## config.mk

```make
export PLATFORM = ihp-sg13g2
export DESIGN_NAME = csp_cbuf_fifo
export DESIGN_NICKNAME = d
export VERILOG_FILES = /design/src/rtl/csp_cbuf_pkg.sv /design/src/rtl/cbuf_ram.sv /design/src/rtl/csp_cbuf_fifo.sv
export SDC_FILE = /design/constraint.sdc
export NUM_CORES = 1
export LEC_CHECK = 0
export ABC_AREA = 1
export BUFFER_PORTS_ARGS = -buffer_cell sg13g2_buf_4
export CAP_MARGIN = 20
export CELL_PAD_IN_SITES_DETAIL_PLACEMENT = 1
export CELL_PAD_IN_SITES_GLOBAL_PLACEMENT = 2
export CORE_ASPECT_RATIO = 0.7
export CORE_MARGIN = 20
export CORE_UTILIZATION = 33
export DETAILED_ROUTE_END_ITERATION = 6
export PLACE_DENSITY_LB_ADDON = 0.1
export SLEW_MARGIN = 20
export SYNTH_ARGS = -nofsm -noshare
export SYNTH_HDL_FRONTEND = slang
export SYNTH_HIERARCHICAL = 1
export SYNTH_SLANG_ARGS = --single-unit
```

## constraint.sdc

```tcl
create_clock -name clk -period 1.05 [get_ports clk]
set_input_delay 0.105 -clock clk [delete_from_list [all_inputs] [get_ports clk]]
set_output_delay 0.105 -clock clk [all_outputs]
set_load 0.02 [all_outputs]
```

## src/rtl/csp_cbuf_pkg.sv

```systemverilog
// Shared helpers and types for the CSP conditional-buffer family of router blocks.
// Width derivation, route-field placement and a common handshake bundle.
package csp_cbuf_pkg;

  function automatic int ptr_w(input int depth);
    return (depth > 1) ? $clog2(depth) : 1;
  endfunction

  function automatic int cnt_w(input int depth);
    return $clog2(depth + 1);
  endfunction

  // The route field occupies the top ROUTE_W bits of a token.
  function automatic int route_lsb(input int width, input int route_w);
    return width - route_w;
  endfunction

  localparam int HS_DATA_W = 8;

  typedef struct packed {
    logic [HS_DATA_W-1:0] data;
    logic                 valid;
    logic                 ready;
  } hs_t;

endpackage

```

## src/rtl/cbuf_ram.sv

```systemverilog
// Token storage for the conditional buffer: synchronous write, asynchronous read.
module cbuf_ram
  import csp_cbuf_pkg::*;
#(
  parameter int WIDTH = 8,
  parameter int DEPTH = 4,
  parameter int PTR_W = ptr_w(DEPTH)
) (
  input  logic             clk,
  input  logic             we,
  input  logic [PTR_W-1:0] waddr,
  input  logic [WIDTH-1:0] wdata,
  input  logic [PTR_W-1:0] raddr,
  output logic [WIDTH-1:0] rdata
);

  logic [WIDTH-1:0] mem_q [DEPTH];

  // NOTE: contents carry no reset; occupancy lives in the control pointers,
  // so stale words are never observed and the array maps onto plain storage.
  always_ff @(posedge clk) begin
    if (we) mem_q[waddr] <= wdata;
  end

  assign rdata = mem_q[raddr];

endmodule

```

## src/rtl/csp_cbuf_fifo.sv

```systemverilog
// Router input-port buffer: each stored token is sent once on req (route field)
// and once on out (full word); the entry retires only when both have completed.
module csp_cbuf_fifo
  import csp_cbuf_pkg::*;
#(
  parameter int WIDTH     = 8,
  parameter int DEPTH     = 4,
  parameter int ROUTE_W   = 1,
  parameter int REQ_FIRST = 1
) (
  input  logic                         clk,
  input  logic                         reset,
  input  logic [WIDTH-1:0]             in_data,
  input  logic                         in_valid,
  output logic                         in_ready,
  output logic [WIDTH-1:0]             out_data,
  output logic                         out_valid,
  input  logic                         out_ready,
  output logic [ROUTE_W-1:0]           req_data,
  output logic                         req_valid,
  input  logic                         req_ready,
  output logic [cnt_w(DEPTH)-1:0]      count
);

  localparam int PTR_W     = ptr_w(DEPTH);
  localparam int CNT_W     = cnt_w(DEPTH);
  localparam int ROUTE_LSB = route_lsb(WIDTH, ROUTE_W);

  logic [PTR_W-1:0] rd_ptr_q, rd_ptr_d, wr_ptr_q, wr_ptr_d;
  logic [CNT_W-1:0] count_q, count_d;
  logic             req_done_q, req_done_d, out_done_q, out_done_d;

  logic             not_empty, push, pop, req_fire, out_fire;
  logic [WIDTH-1:0] head_word;

  cbuf_ram #(
    .WIDTH (WIDTH),
    .DEPTH (DEPTH),
    .PTR_W (PTR_W)
  ) u_ram (
    .clk   (clk),
    .we    (push),
    .waddr (wr_ptr_q),
    .wdata (in_data),
    .raddr (rd_ptr_q),
    .rdata (head_word)
  );

  // Offers depend on registered state only, so there is no in->out path.
  always_comb begin
    not_empty = (count_q != '0);
    in_ready  = !reset && (count_q != CNT_W'(DEPTH));
    req_valid = !reset && not_empty && !req_done_q;
    out_valid = !reset && not_empty && !out_done_q && ((REQ_FIRST == 0) || req_done_q);
    req_fire  = req_valid && req_ready;
    out_fire  = out_valid && out_ready;
    push      = in_valid && in_ready;
    pop       = not_empty && (req_done_q || req_fire) && (out_done_q || out_fire);
    out_data  = out_valid ? head_word : '0;
    req_data  = req_valid ? head_word[ROUTE_LSB +: ROUTE_W] : '0;
  end

  assign count = count_q;

  // NOTE: every variable gets its hold value first so no path leaves one
  // unassigned, which would otherwise infer a latch.
  always_comb begin
    rd_ptr_d   = rd_ptr_q;
    wr_ptr_d   = wr_ptr_q;
    count_d    = count_q;
    req_done_d = req_done_q;
    out_done_d = out_done_q;

    // DEPTH is a power of two, so pointer overflow is the modulo wrap.
    if (push) wr_ptr_d = wr_ptr_q + PTR_W'(1);

    if (pop) begin
      rd_ptr_d   = rd_ptr_q + PTR_W'(1);
      req_done_d = 1'b0;
      out_done_d = 1'b0;
    end else begin
      if (req_fire) req_done_d = 1'b1;
      if (out_fire) out_done_d = 1'b1;
    end

    case ({push, pop})
      2'b10:   count_d = count_q + CNT_W'(1);
      2'b01:   count_d = count_q - CNT_W'(1);
      default: count_d = count_q;
    endcase

    if (reset) begin
      rd_ptr_d   = '0;
      wr_ptr_d   = '0;
      count_d    = '0;
      req_done_d = 1'b0;
      out_done_d = 1'b0;
    end
  end

  // NOTE: non-blocking assignments so every flop samples pre-edge values.
  always_ff @(posedge clk) begin
    rd_ptr_q   <= rd_ptr_d;
    wr_ptr_q   <= wr_ptr_d;
    count_q    <= count_d;
    req_done_q <= req_done_d;
    out_done_q <= out_done_d;
  end

endmodule

```

==> results of run 1 <==
worst max path at each step:
stage,start,end,slack (ns),cells past startpoint
2_1_floorplan,count[2]$_SDFFE_PP0P_,out_data[0],-0.02,6
3_3_place_gp,count[0]$_SDFFE_PP0P_,u_ram/mem_q[1][3]$_DFFE_PP_,-0.02,7
3_5_place_dp,count[0]$_SDFFE_PP0P_,u_ram/mem_q[0][0]$_DFFE_PP_,-0.04,7
4_1_cts,rd_ptr_q[0]$_SDFFE_PP0P_,out_data[6],-0.16,7
5_1_grt,rd_ptr_q[0]$_SDFFE_PP0P_,out_data[5],-0.23,7
6_report,rd_ptr_q[0]$_SDFFE_PP0P_,req_data,-0.15,8
synthesized netlist by cell type:
cell type  instances
a21oi_1            3
a21oi_2            1
a221oi_1           1
and2_1             1
buf_1              2
buf_2              2
buf_4              1
buf_8              6
dfrbpq_1          41
inv_1             10
inv_2              4
inv_4              3
nand2_1          137
nand2_2            5
nand3_1           25
nand4_1            2
nor2_1            15
nor2_2             6
nor2b_1           26
nor2b_2            1
nor3_1             5
o21ai_1            1
tiehi              2
xnor2_1            1
worst max-delay path: stages, from the launching register on:
cell	delay, ns
dfrbpq_2	0.28
inv_8	0.07
buf_1	0.08
nand2_1	0.04
nor2b_1	0.08
nor2_2	0.07
inv_2	0.05
nor3_2	0.07
buf_4	0.12
kinds of logic (layout without fill, tap and decap cells):
family | after synthesis | count (layout) | synth area share (%)
buffers and inverters | 28 | 121 | 7.289
AOI/OAI and AO/OA | 6 | 6 | 1.562
other | 2 | 41 | 0.3471
xor gates and xnor gates | 1 | 1 | 0.3471
DFF | 41 | 41 | 48.03
and+or+nand+nor | 223 | 223 | 42.43
registers in the layout (all words and copies together), names as in the netlist:
name,cells
u_ram/mem_q,32
count,3
rd_ptr_q,2
wr_ptr_q,2
out_done_q,1
req_done_q,1
cell type report:
class | count | area [µm²] | share of cell area, %
timing repair buffer | 88 | 1181 | 19.81
multi-input combinational | 230 | 2161 | 36.23
inverter | 17 | 137.9 | 2.312
sequential | 41 | 2018 | 33.83
clock buffer | 9 | 130.6 | 2.190
clock inverter | 7 | 38.10 | 0.6389
tie | 41 | 297.6 | 4.989
power groups by stage:
stage	logic [mW]	clock network, mW	registers [mW]
6_report	0.617	0.732	2.52
5_1_grt	0.679	0.808	2.54
4_1_cts	0.526	0.759	2.51
3_5_place_dp	0.475	0	2.53
3_3_place_gp	0.463	0	2.53
2_1_floorplan	0.324	0	2.52
metal layers:
metal | track usage (%) | vias up | share of wire, %
Metal1 | - | 1185 | -
Metal2 | 13.36 | 902 | 54
Metal3 | 9.513 | 6 | 46
Metal4 | 0 | 0 | 0.37
Metal5 | 0 | - | 0
through the flow:
step           hold slack (ns)  area (µm²)
6_report               0.04260        5964
3_3_place_gp            0.2658        4982
4_1_cts               0.008189        5496
3_5_place_dp            0.2645        4982
2_1_floorplan           0.1577        4483
5_1_grt                0.02755        5964
timing repair:
action / in CTS / in global routing
hold buffers: 0 / 1
setup endpoints to repair: 35 / 49
endpoints found under the hold margin: 0 / 1
resized for setup: 37 / 83
setup buffers: 19 / 11
pin swaps: 22 / 28
==> metrics.csv, run 1 <==
metric,value,unit
"commonest non-fill, non-tap cell in the layout",nand2_1,
status,"finished, violations left",
"commonest non-fill, non-tap cells in the layout","nand2_1, nand2_2, tiehi, dfrbpq_1, buf_4",
failing checks,setup timing,
sequential-to-total area share from yosys stat,48.03,%
die height,134.2,µm
R2R Setup Slk,-0.03,ns
Sequential Power Share,65.1,%
die area,23420,µm²
drt wl/cell,22.05,µm
Initial Utilization,34.42,%
Pint,3.102,mW
hold path endpoint,u_ram/mem_q[1][1]$_DFFE_PP_,
Initial DRT Pass Iterations,4,
WL Metal3,4.380,mm
Core Box Area,12150,µm²
RD Place Congestion,0.4734,
CTS buffer count,9,
Static Leak,382.6,nW
I/O Buffers,27,
min Tclk post-route,1.201,ns
CTS root buf,buf_4,
I/O Pins,28,
"Data required, critical path",0.94,ns
DRC viols,0,
Yosys top cell area share,48.03,%
pwr/cell area,648.5,nW/µm²
clock power share,18.9,%
Hold Path Cell Cnt,3,
Placed Cells,387,
slew margin rel.,92.81,%
#FFs+latches synth,41,
Metal4 Wirelength,35,µm
first-pass GRT wire length,14.49,mm
Synth area leaders,"dfrbpq_1, nand2_1, nor2b_1, nand3_1, buf_8",
"Clk pin slew, worst setup/hold paths",0.05,ns
CTS H-Tree Depth,3,
Vias/cell,4.834,
"Clk Latency, worst-skew pair",0.23,ns
Net Sw Frac,19.78,%
final setup margin,-0.1512,ns
worst-margin pin slew,0.1803,ns
max-fanout violation count,0,
post-layout net count,441,
Core Rows,24,
Synth Warn #,4,
worst r2r dst,u_ram/mem_q[3][7]$_DFFE_PP_,
Worst Skew,0.005135,ns
pin count of the biggest net entering global routing,9,
Post-Syn Instances,301,
RSZ-0062 raised after global routing,yes,
Critical R2R Launch,count[0]$_SDFFE_PP0P_,
Worst setup EP type,output port,
crit share post-route,114.4,%
max-slew violations,0,
Fillers,875,
Chip Width,174.6,µm
Worst Reg2Reg Path Length in Cells,10,
TritonCTS clock tree,done,
syn avg cell area,13.89,µm²
all-layer global routing usage,5.595,%
initial antenna violation count,0,
clock tree buffer depth,2,
Layout area overhead,42.60,%
max cap viols,0,
"Distinct cells, synth",24,
Total Power,3.868,mW
fin cells,433,
Psw,0.7651,mW
setup violators final,23,
via count,2093,
worst slack at placement,-0.04497,ns
Hold Fails Final Rpt,0,
Peak supply drop,11.75,mV
Peak Freq,832.5,MHz
GRT overflow,0,
setup tns final,-1.306,ns
Critical Path Start Type,register,
crit path max fanout,8,
tap cells,0,
post-route ant nets,0,
total wire length,9.549,mm
wl on Metal2,5.133,mm
combinational group share of total power,15.9,%
DR iter-0 viols,45,
Hold Path Class,input port to register,
Crit Path Category,register to output port,
Critical Path AT,1.10,ns
fin util,49.09,%
clk sinks,41,
Mapped Area,4182,µm²
post-synth top area cell,dfrbpq_1,
hold path startpoint,in_data[1],
HPWL Detailed,7.067,mm
Antenna diodes,0,
fraction of layout cells with a size suffix above 1,40.18,%
vias in the first global route,2290,
Power figures use the tool's default switching activity.
==> run 2, diff against run 1 <==
--- a/config.mk
+++ b/config.mk
@@ -5,14 +5,13 @@
 export SDC_FILE = /design/constraint.sdc
 export NUM_CORES = 1
 export LEC_CHECK = 0
-export ABC_AREA = 1
 export BUFFER_PORTS_ARGS = -buffer_cell sg13g2_buf_4
 export CAP_MARGIN = 20
 export CELL_PAD_IN_SITES_DETAIL_PLACEMENT = 1
 export CELL_PAD_IN_SITES_GLOBAL_PLACEMENT = 2
 export CORE_ASPECT_RATIO = 0.7
 export CORE_MARGIN = 20
-export CORE_UTILIZATION = 33
+export CORE_UTILIZATION = 35
 export DETAILED_ROUTE_END_ITERATION = 6
 export PLACE_DENSITY_LB_ADDON = 0.1
 export SLEW_MARGIN = 20
==> run 2 against run 1 <==
The flow still finishes with violations (setup timing). Clock-buffer cell count did not move. Non-clock buffer count fell by 36. Flip-flop and latch count did not move. Via count fell by 36%. Sequential share of layout area rose by 8.1 points. Register-to-register slack improved by 0.03 ns. Critical endpoint is now out_data[1].
==> metrics.csv, run 2 <==
metric,value,unit,change
post-route ant nets,0,,unchanged
Synth Warn #,4,,unchanged
"Clk Latency, worst-skew pair",0.23,ns,about the same
Peak Freq,894.2,MHz,+7.4%
critical-path cell list,nor3_2 > nor4_2 > buf_2 > and2_2 > buf_8,,
most numerous cell in the Yosys netlist,dfrbpq_1,,
Post-Syn Instances,150,,-50%
crit path max fanout,4,,-4
die area,20110,µm²,-14%
max-slew violations,0,,unchanged
CTS buffer count,9,,unchanged
Placed Cells,228,,-41%
Initial DRT Pass Iterations,4,,unchanged
post-layout net count,260,,-41%
GRT overflow,0,,unchanged
Critical Path Start Type,register,,
"commonest non-fill, non-tap cells in the layout","tiehi, dfrbpq_1, mux2_1, buf_4, buf_8",,
Worst path max stage delay,0.21,ns,-0.07 ns
placed inst area,4414,µm²,-11%
total area of sequential cells,2018,µm²,unchanged
initial antenna violation count,0,,unchanged
CTS H-Tree Depth,3,,unchanged
Static Leak,311.3,nW,-19%
via count,1348,,-36%
DR iter-0 viols,36,,-20%
WL Metal3,2.872,mm,-34%
Final Hold Slack,0.08041,ns,+0.03782 ns
clock tree buffer depth,2,,unchanged
worst path buffer plus inverter count,2,,-2
Worst path top cell family by delay,simple AND/OR/NAND/NOR gates,,
Synth Flop Type,dfrbpq_1,,
HPWL Detailed,4.947,mm,-30%
first-pass GRT wire length,9.864,mm,-32%
Hold Fails Final Rpt,0,,unchanged
setup violators final,11,,-52%
Fillers,608,,-31%
TritonCTS clock tree,done,,
Worst setup EP type,output port,,
die height,124.8,µm,-7.0%
design area,4817,µm²,-19%
"Data required, critical path",0.94,ns,about the same
Chip Width,161.1,µm,-7.7%
failing checks,setup timing,,
RSZ-0062 raised after global routing,yes,,
Vias/cell,5.349,,+11%
max cap viols,0,,unchanged
crit share post-route,106.5,%,-7.9 points
drt wl/cell,26.12,µm,+18%
Critical Path AT,1.01,ns,-0.09 ns
Synth area leaders,"dfrbpq_1, mux2_1, mux4_1, and2_1, nor2_1",,
tap cells,0,,unchanged
"commonest non-fill, non-tap cell in the layout",tiehi,,
max FFs per register,32,,unchanged
fraction of layout cells with a size suffix above 1,26.59,%,-14 points
slew margin rel.,92.87,%,about the same
Peak supply drop,6.839,mV,-42%
pin count of the biggest net entering global routing,9,,unchanged
CTS root buf,buf_4,,
hold buffers post-CTS,0,,unchanged
Initial Utilization,37.43,%,+3.0 points
I/O Pins,28,,unchanged
total wire length,6.581,mm,-31%
Layout area overhead,34.02,%,
DRC viols,0,,unchanged
Hold Path Class,input port to register,,
worst-margin pin slew,0.1787,ns,-0.001595 ns
all-layer global routing usage,4.509,%,-1.1 points
Largest Register,u_ram/mem_q,,
min Tclk post-route,1.118,ns,-0.08283 ns
I/O Buffers,27,,unchanged
Multi-input gate area,1501,µm²,-31%
final setup margin,-0.06837,ns,+0.08283 ns
pwr/cell area,759.6,nW/µm²,+17%
Core Box Area,9602,µm²,-21%
Yosys top cell area share,55.88,%,+7.9 points
clk sinks,41,,unchanged
RD Place Congestion,0.4770,,+0.76%
post-synth top area cell,dfrbpq_1,,
#FFs+latches synth,41,,unchanged
fin cells,252,,-42%
syn avg cell area,23.96,µm²,+72%
Metal4 Wirelength,12,µm,-66%
wl on Metal2,3.696,mm,-28%
sequential-to-total area share from yosys stat,55.88,%,+7.9 points
slowest CP cell,dfrbpq_2,,
vias in the first global route,1450,,-37%
Total Power,3.659,mW,-5.4%
Mapped Area,3594,µm²,-14%
max-fanout violation count,0,,unchanged
Worst Skew,0.006093,ns,+0.0009579 ns
Core Rows,21,,-13%
Antenna diodes,0,,unchanged
Crit Path Category,register to output port,,
"Distinct cells, synth",29,,+21%
Synth top cells by count,"dfrbpq_1, mux2_1, and2_1, mux4_1, nor2_1",,
status,"finished, violations left",,
"Clk pin slew, worst setup/hold paths",0.05,ns,about the same
==> run 2: cell count changes after synthesis, moves of 7 or more <==
cell | before | now
nor2b_1 | 26 | 1
mux2_1 | 0 | 34
nand2_1 | 137 | 3
mux4_1 | 0 | 8
inv_1 | 10 | 2
and2_1 | 1 | 10
nand3_1 | 25 | 3
nor2_1 | 15 | 8
==> run 2: kinds of logic (layout without fill, tap and decap cells) <==
logic type | count (synthesis) | after routing | share of synthesized area (%)
flops | 41 | 41 | 55.88
compound gates | 9 | 9 | 2.673
mux | 42 | 42 | 25.64
simple gates | 40 | 40 | 10.85
xor+xnor | 6 | 6 | 2.423
other cells | 2 | 41 | 0.4038
buf+inv | 10 | 73 | 2.120
==> run 2: path summary, 6_finish.rpt <==
path | start | endpoint | slack (ns) | depth (start not counted)
setup / recovery | count[1]$_SDFFE_PP0P_ | out_data[1] | -0.07 | 5
hold / removal | in_data[2] | u_ram/mem_q[3][2]$_DFFE_PP_ | 0.08 | 2
setup reg to reg | count[1]$_SDFFE_PP0P_ | u_ram/mem_q[1][7]$_DFFE_PP_ | 0 | 7
hold reg to reg | u_ram/mem_q[3][3]$_DFFE_PP_ | u_ram/mem_q[3][3]$_DFFE_PP_ | 0.32 | 1
==> run 2: layout make-up <==
cell class,instances,area share [%]
tie cells,41,6.177
clock buffers,9,2.712
flip-flops and latches,41,41.88
inverters,5,0.8286
repair buffers,52,16.46
clock inverters,7,0.7910
multi-input cells,97,31.15
==> run 2: stage by stage <==
| step | util (%) | worst slack (ns) | TNS (ns) |
|---|---|---|---|
| 6_report | 50.17 | -0.06837 | -0.4425 |
| 5_1_grt | 50.17 | -0.1634 | -3.233 |
| 4_1_cts | 49.85 | -0.1038 | -0.7266 |
| 3_5_place_dp | 45.98 | 0.01523 | 0 |
| 3_3_place_gp | 45.98 | 0.06682 | 0 |
| 2_1_floorplan | - | -0.04227 | -0.5458 |
==> run 2: per-layer routing <==
| metal | part of all wire [%] | vias up | global-route usage, % |
|---|---|---|---|
| Metal5 | 0 | - | 0 |
| Metal4 | 0.18 | 0 | 0 |
| Metal3 | 44 | 5 | 7.294 |
| Metal2 | 56 | 604 | 11.20 |
| Metal1 | - | 739 | - |
==> run 2: power breakdown <==
group | internal, mW | switching, mW | total, mW
Sequential | 2.45 | 0.0894 | 2.54
Clock | 0.335 | 0.381 | 0.717
Combinational | 0.259 | 0.145 | 0.403
==> run 2: what timing repair did <==
item	in CTS	in global routing
gates resized for setup	28	2
gates cloned	0	0
setup buffers	6	2
pin swaps	10	6
setup endpoints to repair	13	46
==> run 3, diff against run 2 <==
--- a/config.mk
+++ b/config.mk
@@ -7,13 +7,10 @@
 export LEC_CHECK = 0
 export BUFFER_PORTS_ARGS = -buffer_cell sg13g2_buf_4
 export CAP_MARGIN = 20
-export CELL_PAD_IN_SITES_DETAIL_PLACEMENT = 1
-export CELL_PAD_IN_SITES_GLOBAL_PLACEMENT = 2
 export CORE_ASPECT_RATIO = 0.7
 export CORE_MARGIN = 20
 export CORE_UTILIZATION = 35
 export DETAILED_ROUTE_END_ITERATION = 6
-export PLACE_DENSITY_LB_ADDON = 0.1
 export SLEW_MARGIN = 20
 export SYNTH_ARGS = -nofsm -noshare
 export SYNTH_HDL_FRONTEND = slang
==> run 3 against run 2 <==
The flow still finishes with violations (setup timing). Combinational power down 2%. Sequential power barely moved. Routed wire length decreased by 8.2%. Cell area down 1.2%. Sequential share of layout area increased by 0.53 points. Final cell count increased by 0.40%. Worst setup slack better by 0.019 ns. Flip-flop and latch count is the same. Clock skew shrank 0.0026 ns. Clock-buffer cell count stayed put. Critical path type unchanged. Largest cell class unchanged. Largest power group unchanged.
==> metrics.csv, run 3 (synthesized netlist as in run 2, its figures left out) <==
metric,value,unit,change
Fillers,544,,-11%
"commonest non-fill, non-tap cells in the layout","tiehi, dfrbpq_1, buf_4, mux2_1, buf_1",,
pin count of the biggest net entering global routing,9,,unchanged
max FFs per register,32,,unchanged
I/O Buffers,27,,unchanged
fraction of layout cells with a size suffix above 1,26.88,%,+0.29 points
"Clk Latency, worst-skew pair",0.22,ns,about the same
via count,1308,,-3.0%
clock tree buffer depth,2,,unchanged
total wire length,6.044,mm,-8.2%
"Data required, critical path",0.94,ns,about the same
all-layer global routing usage,4.134,%,-0.37 points
clk sinks,41,,unchanged
"Clk pin slew, worst setup/hold paths",0.05,ns,about the same
HPWL Detailed,4.480,mm,-9.5%
initial antenna violation count,0,,unchanged
Static Leak,333.1,nW,+7.0%
placed inst area,4424,µm²,+0.21%
drt wl/cell,23.89,µm,-8.5%
worst-margin pin slew,0.1639,ns,-0.01486 ns
tap cells,0,,unchanged
crit share post-route,104.7,%,-1.8 points
Critical Path AT,0.99,ns,-0.02 ns
status,"finished, violations left",,
fin cells,253,,+0.40%
I/O Pins,28,,unchanged
Hold Path Class,input port to register,,
Crit Path Category,register to output port,,
Worst Skew,0.003500,ns,-0.002593 ns
"commonest non-fill, non-tap cell in the layout",tiehi,,
Layout area overhead,32.36,%,
R2R Setup Slk,0,ns,unchanged
total area of sequential cells,2018,µm²,unchanged
Critical R2R Launch,count[1]$_SDFFE_PP0P_,,
Placed Cells,230,,+0.88%
CTS H-Tree Depth,3,,unchanged
pwr/cell area,764.1,nW/µm²,+0.59%
Vias/cell,5.170,,-3.4%
Core Box Area,9602,µm²,unchanged
Total Power,3.635,mW,-0.66%
Largest Register,u_ram/mem_q,,
post-layout net count,261,,+0.38%
worst slack at placement,0.03480,ns,+0.01957 ns
slew margin rel.,93.47,%,+0.59 points
GRT overflow,0,,unchanged
post-route ant nets,0,,unchanged
Worst setup EP type,output port,,
Chip Width,161.1,µm,unchanged
hold path startpoint,in_data[0],,
Initial Utilization,37.43,%,unchanged
setup violators final,11,,unchanged
worst r2r dst,count[1]$_SDFFE_PP0P_,,
die height,124.8,µm,unchanged
CTS buffer count,9,,unchanged
RD Place Congestion,0.4797,,+0.57%
final setup margin,-0.04960,ns,+0.01877 ns
DR iter-0 viols,26,,-28%
Final Hold Slack,0.08076,ns,+0.0003478 ns
max-slew violations,0,,unchanged
Peak supply drop,18.82,mV,+180%
Core Rows,21,,unchanged
Multi-input gate area,1506,µm²,+0.36%
CTS root buf,buf_4,,
hold buffers post-CTS,0,,unchanged
failing checks,setup timing,,
TritonCTS clock tree,done,,
Hold Path Cell Cnt,2,,unchanged
vias in the first global route,1463,,+0.90%
first-pass GRT wire length,9.194,mm,-6.8%
Critical Path Start Type,register,,
max-fanout violation count,0,,unchanged
design area,4757,µm²,-1.2%
crit path max fanout,6,,+2
Peak Freq,909.4,MHz,+1.7%
die area,20110,µm²,unchanged
RSZ-0062 raised after global routing,yes,,
max cap viols,0,,unchanged
min Tclk post-route,1.100,ns,-0.01877 ns
hold path endpoint,u_ram/mem_q[2][0]$_DFFE_PP_,,
Hold Fails Final Rpt,0,,unchanged
Worst Reg2Reg Path Length in Cells,7,,unchanged
Initial DRT Pass Iterations,4,,unchanged
DRC viols,0,,unchanged
Antenna diodes,0,,unchanged
-- run 3: changes by cell type in the layout (fill, tap and decap cells not counted), sizes merged --
cell	change
buf	+1
-- run 3: critical path, stage by stage, from the launching register on --
cell	delay (ns)
dfrbpq_1	0.19
buf_4	0.15
mux4_1	0.25
and2_2	0.11
buf_8	0.08
-- run 3: area by class of cell --
type	count	area share, %
sequential	41	42.41
multi-input combinational	97	31.66
timing repair buffer	53	15.29
tie	41	6.255
clock buffer	9	2.746
inverter	5	0.8391
clock inverter	7	0.8009
-- run 3: worst max path at each step --
stage / start / to / slack, ns / cells past startpoint
6_report: rd_ptr_q[0]$_SDFFE_PP0P_ / out_data[5] / -0.05 / 4
2_1_floorplan: count[0]$_SDFFE_PP0P_ / u_ram/mem_q[1][0]$_DFFE_PP_ / -0.04 / 5
3_5_place_dp: reset / count[1]$_SDFFE_PP0P_ / 0.03 / 7
4_1_cts: req_done_q$_SDFFE_PP0P_ / out_data[6] / -0.10 / 5
5_1_grt: req_done_q$_SDFFE_PP0P_ / out_data[0] / -0.14 / 5
3_3_place_gp: reset / count[1]$_SDFFE_PP0P_ / 0.05 / 7
-- run 3: repair_timing --
action / 4_1_cts / 5_1_grt
setup endpoints to repair: 11 / 17
pin swaps: 7 / 4
gates resized for setup: 18 / 5
setup buffers: 5 / 3
-- run 3: report_power, final --
group / internal, mW / total, mW / switching [mW]
sequential: 2.45 / 2.54 / 0.0879
combinational: 0.256 / 0.395 / 0.139
clock: 0.335 / 0.701 / 0.366
-- run 3: per-layer routing --
layer   vias up  global-route usage, %  wire, µm
Metal3        9                  7.398      2931
Metal4        2                      0        35
Metal5        -                      0         0
Metal1      741                      -         -
Metal2      556                  9.345      3076
-- run 3: metrics by stage --
stage	TNS, ns	utilization, %
2_1_floorplan	-0.5458	-
3_3_place_gp	0	46.07
3_5_place_dp	0	46.07
4_1_cts	-0.8062	49.09
5_1_grt	-1.546	49.55
6_report	-0.2315	49.55
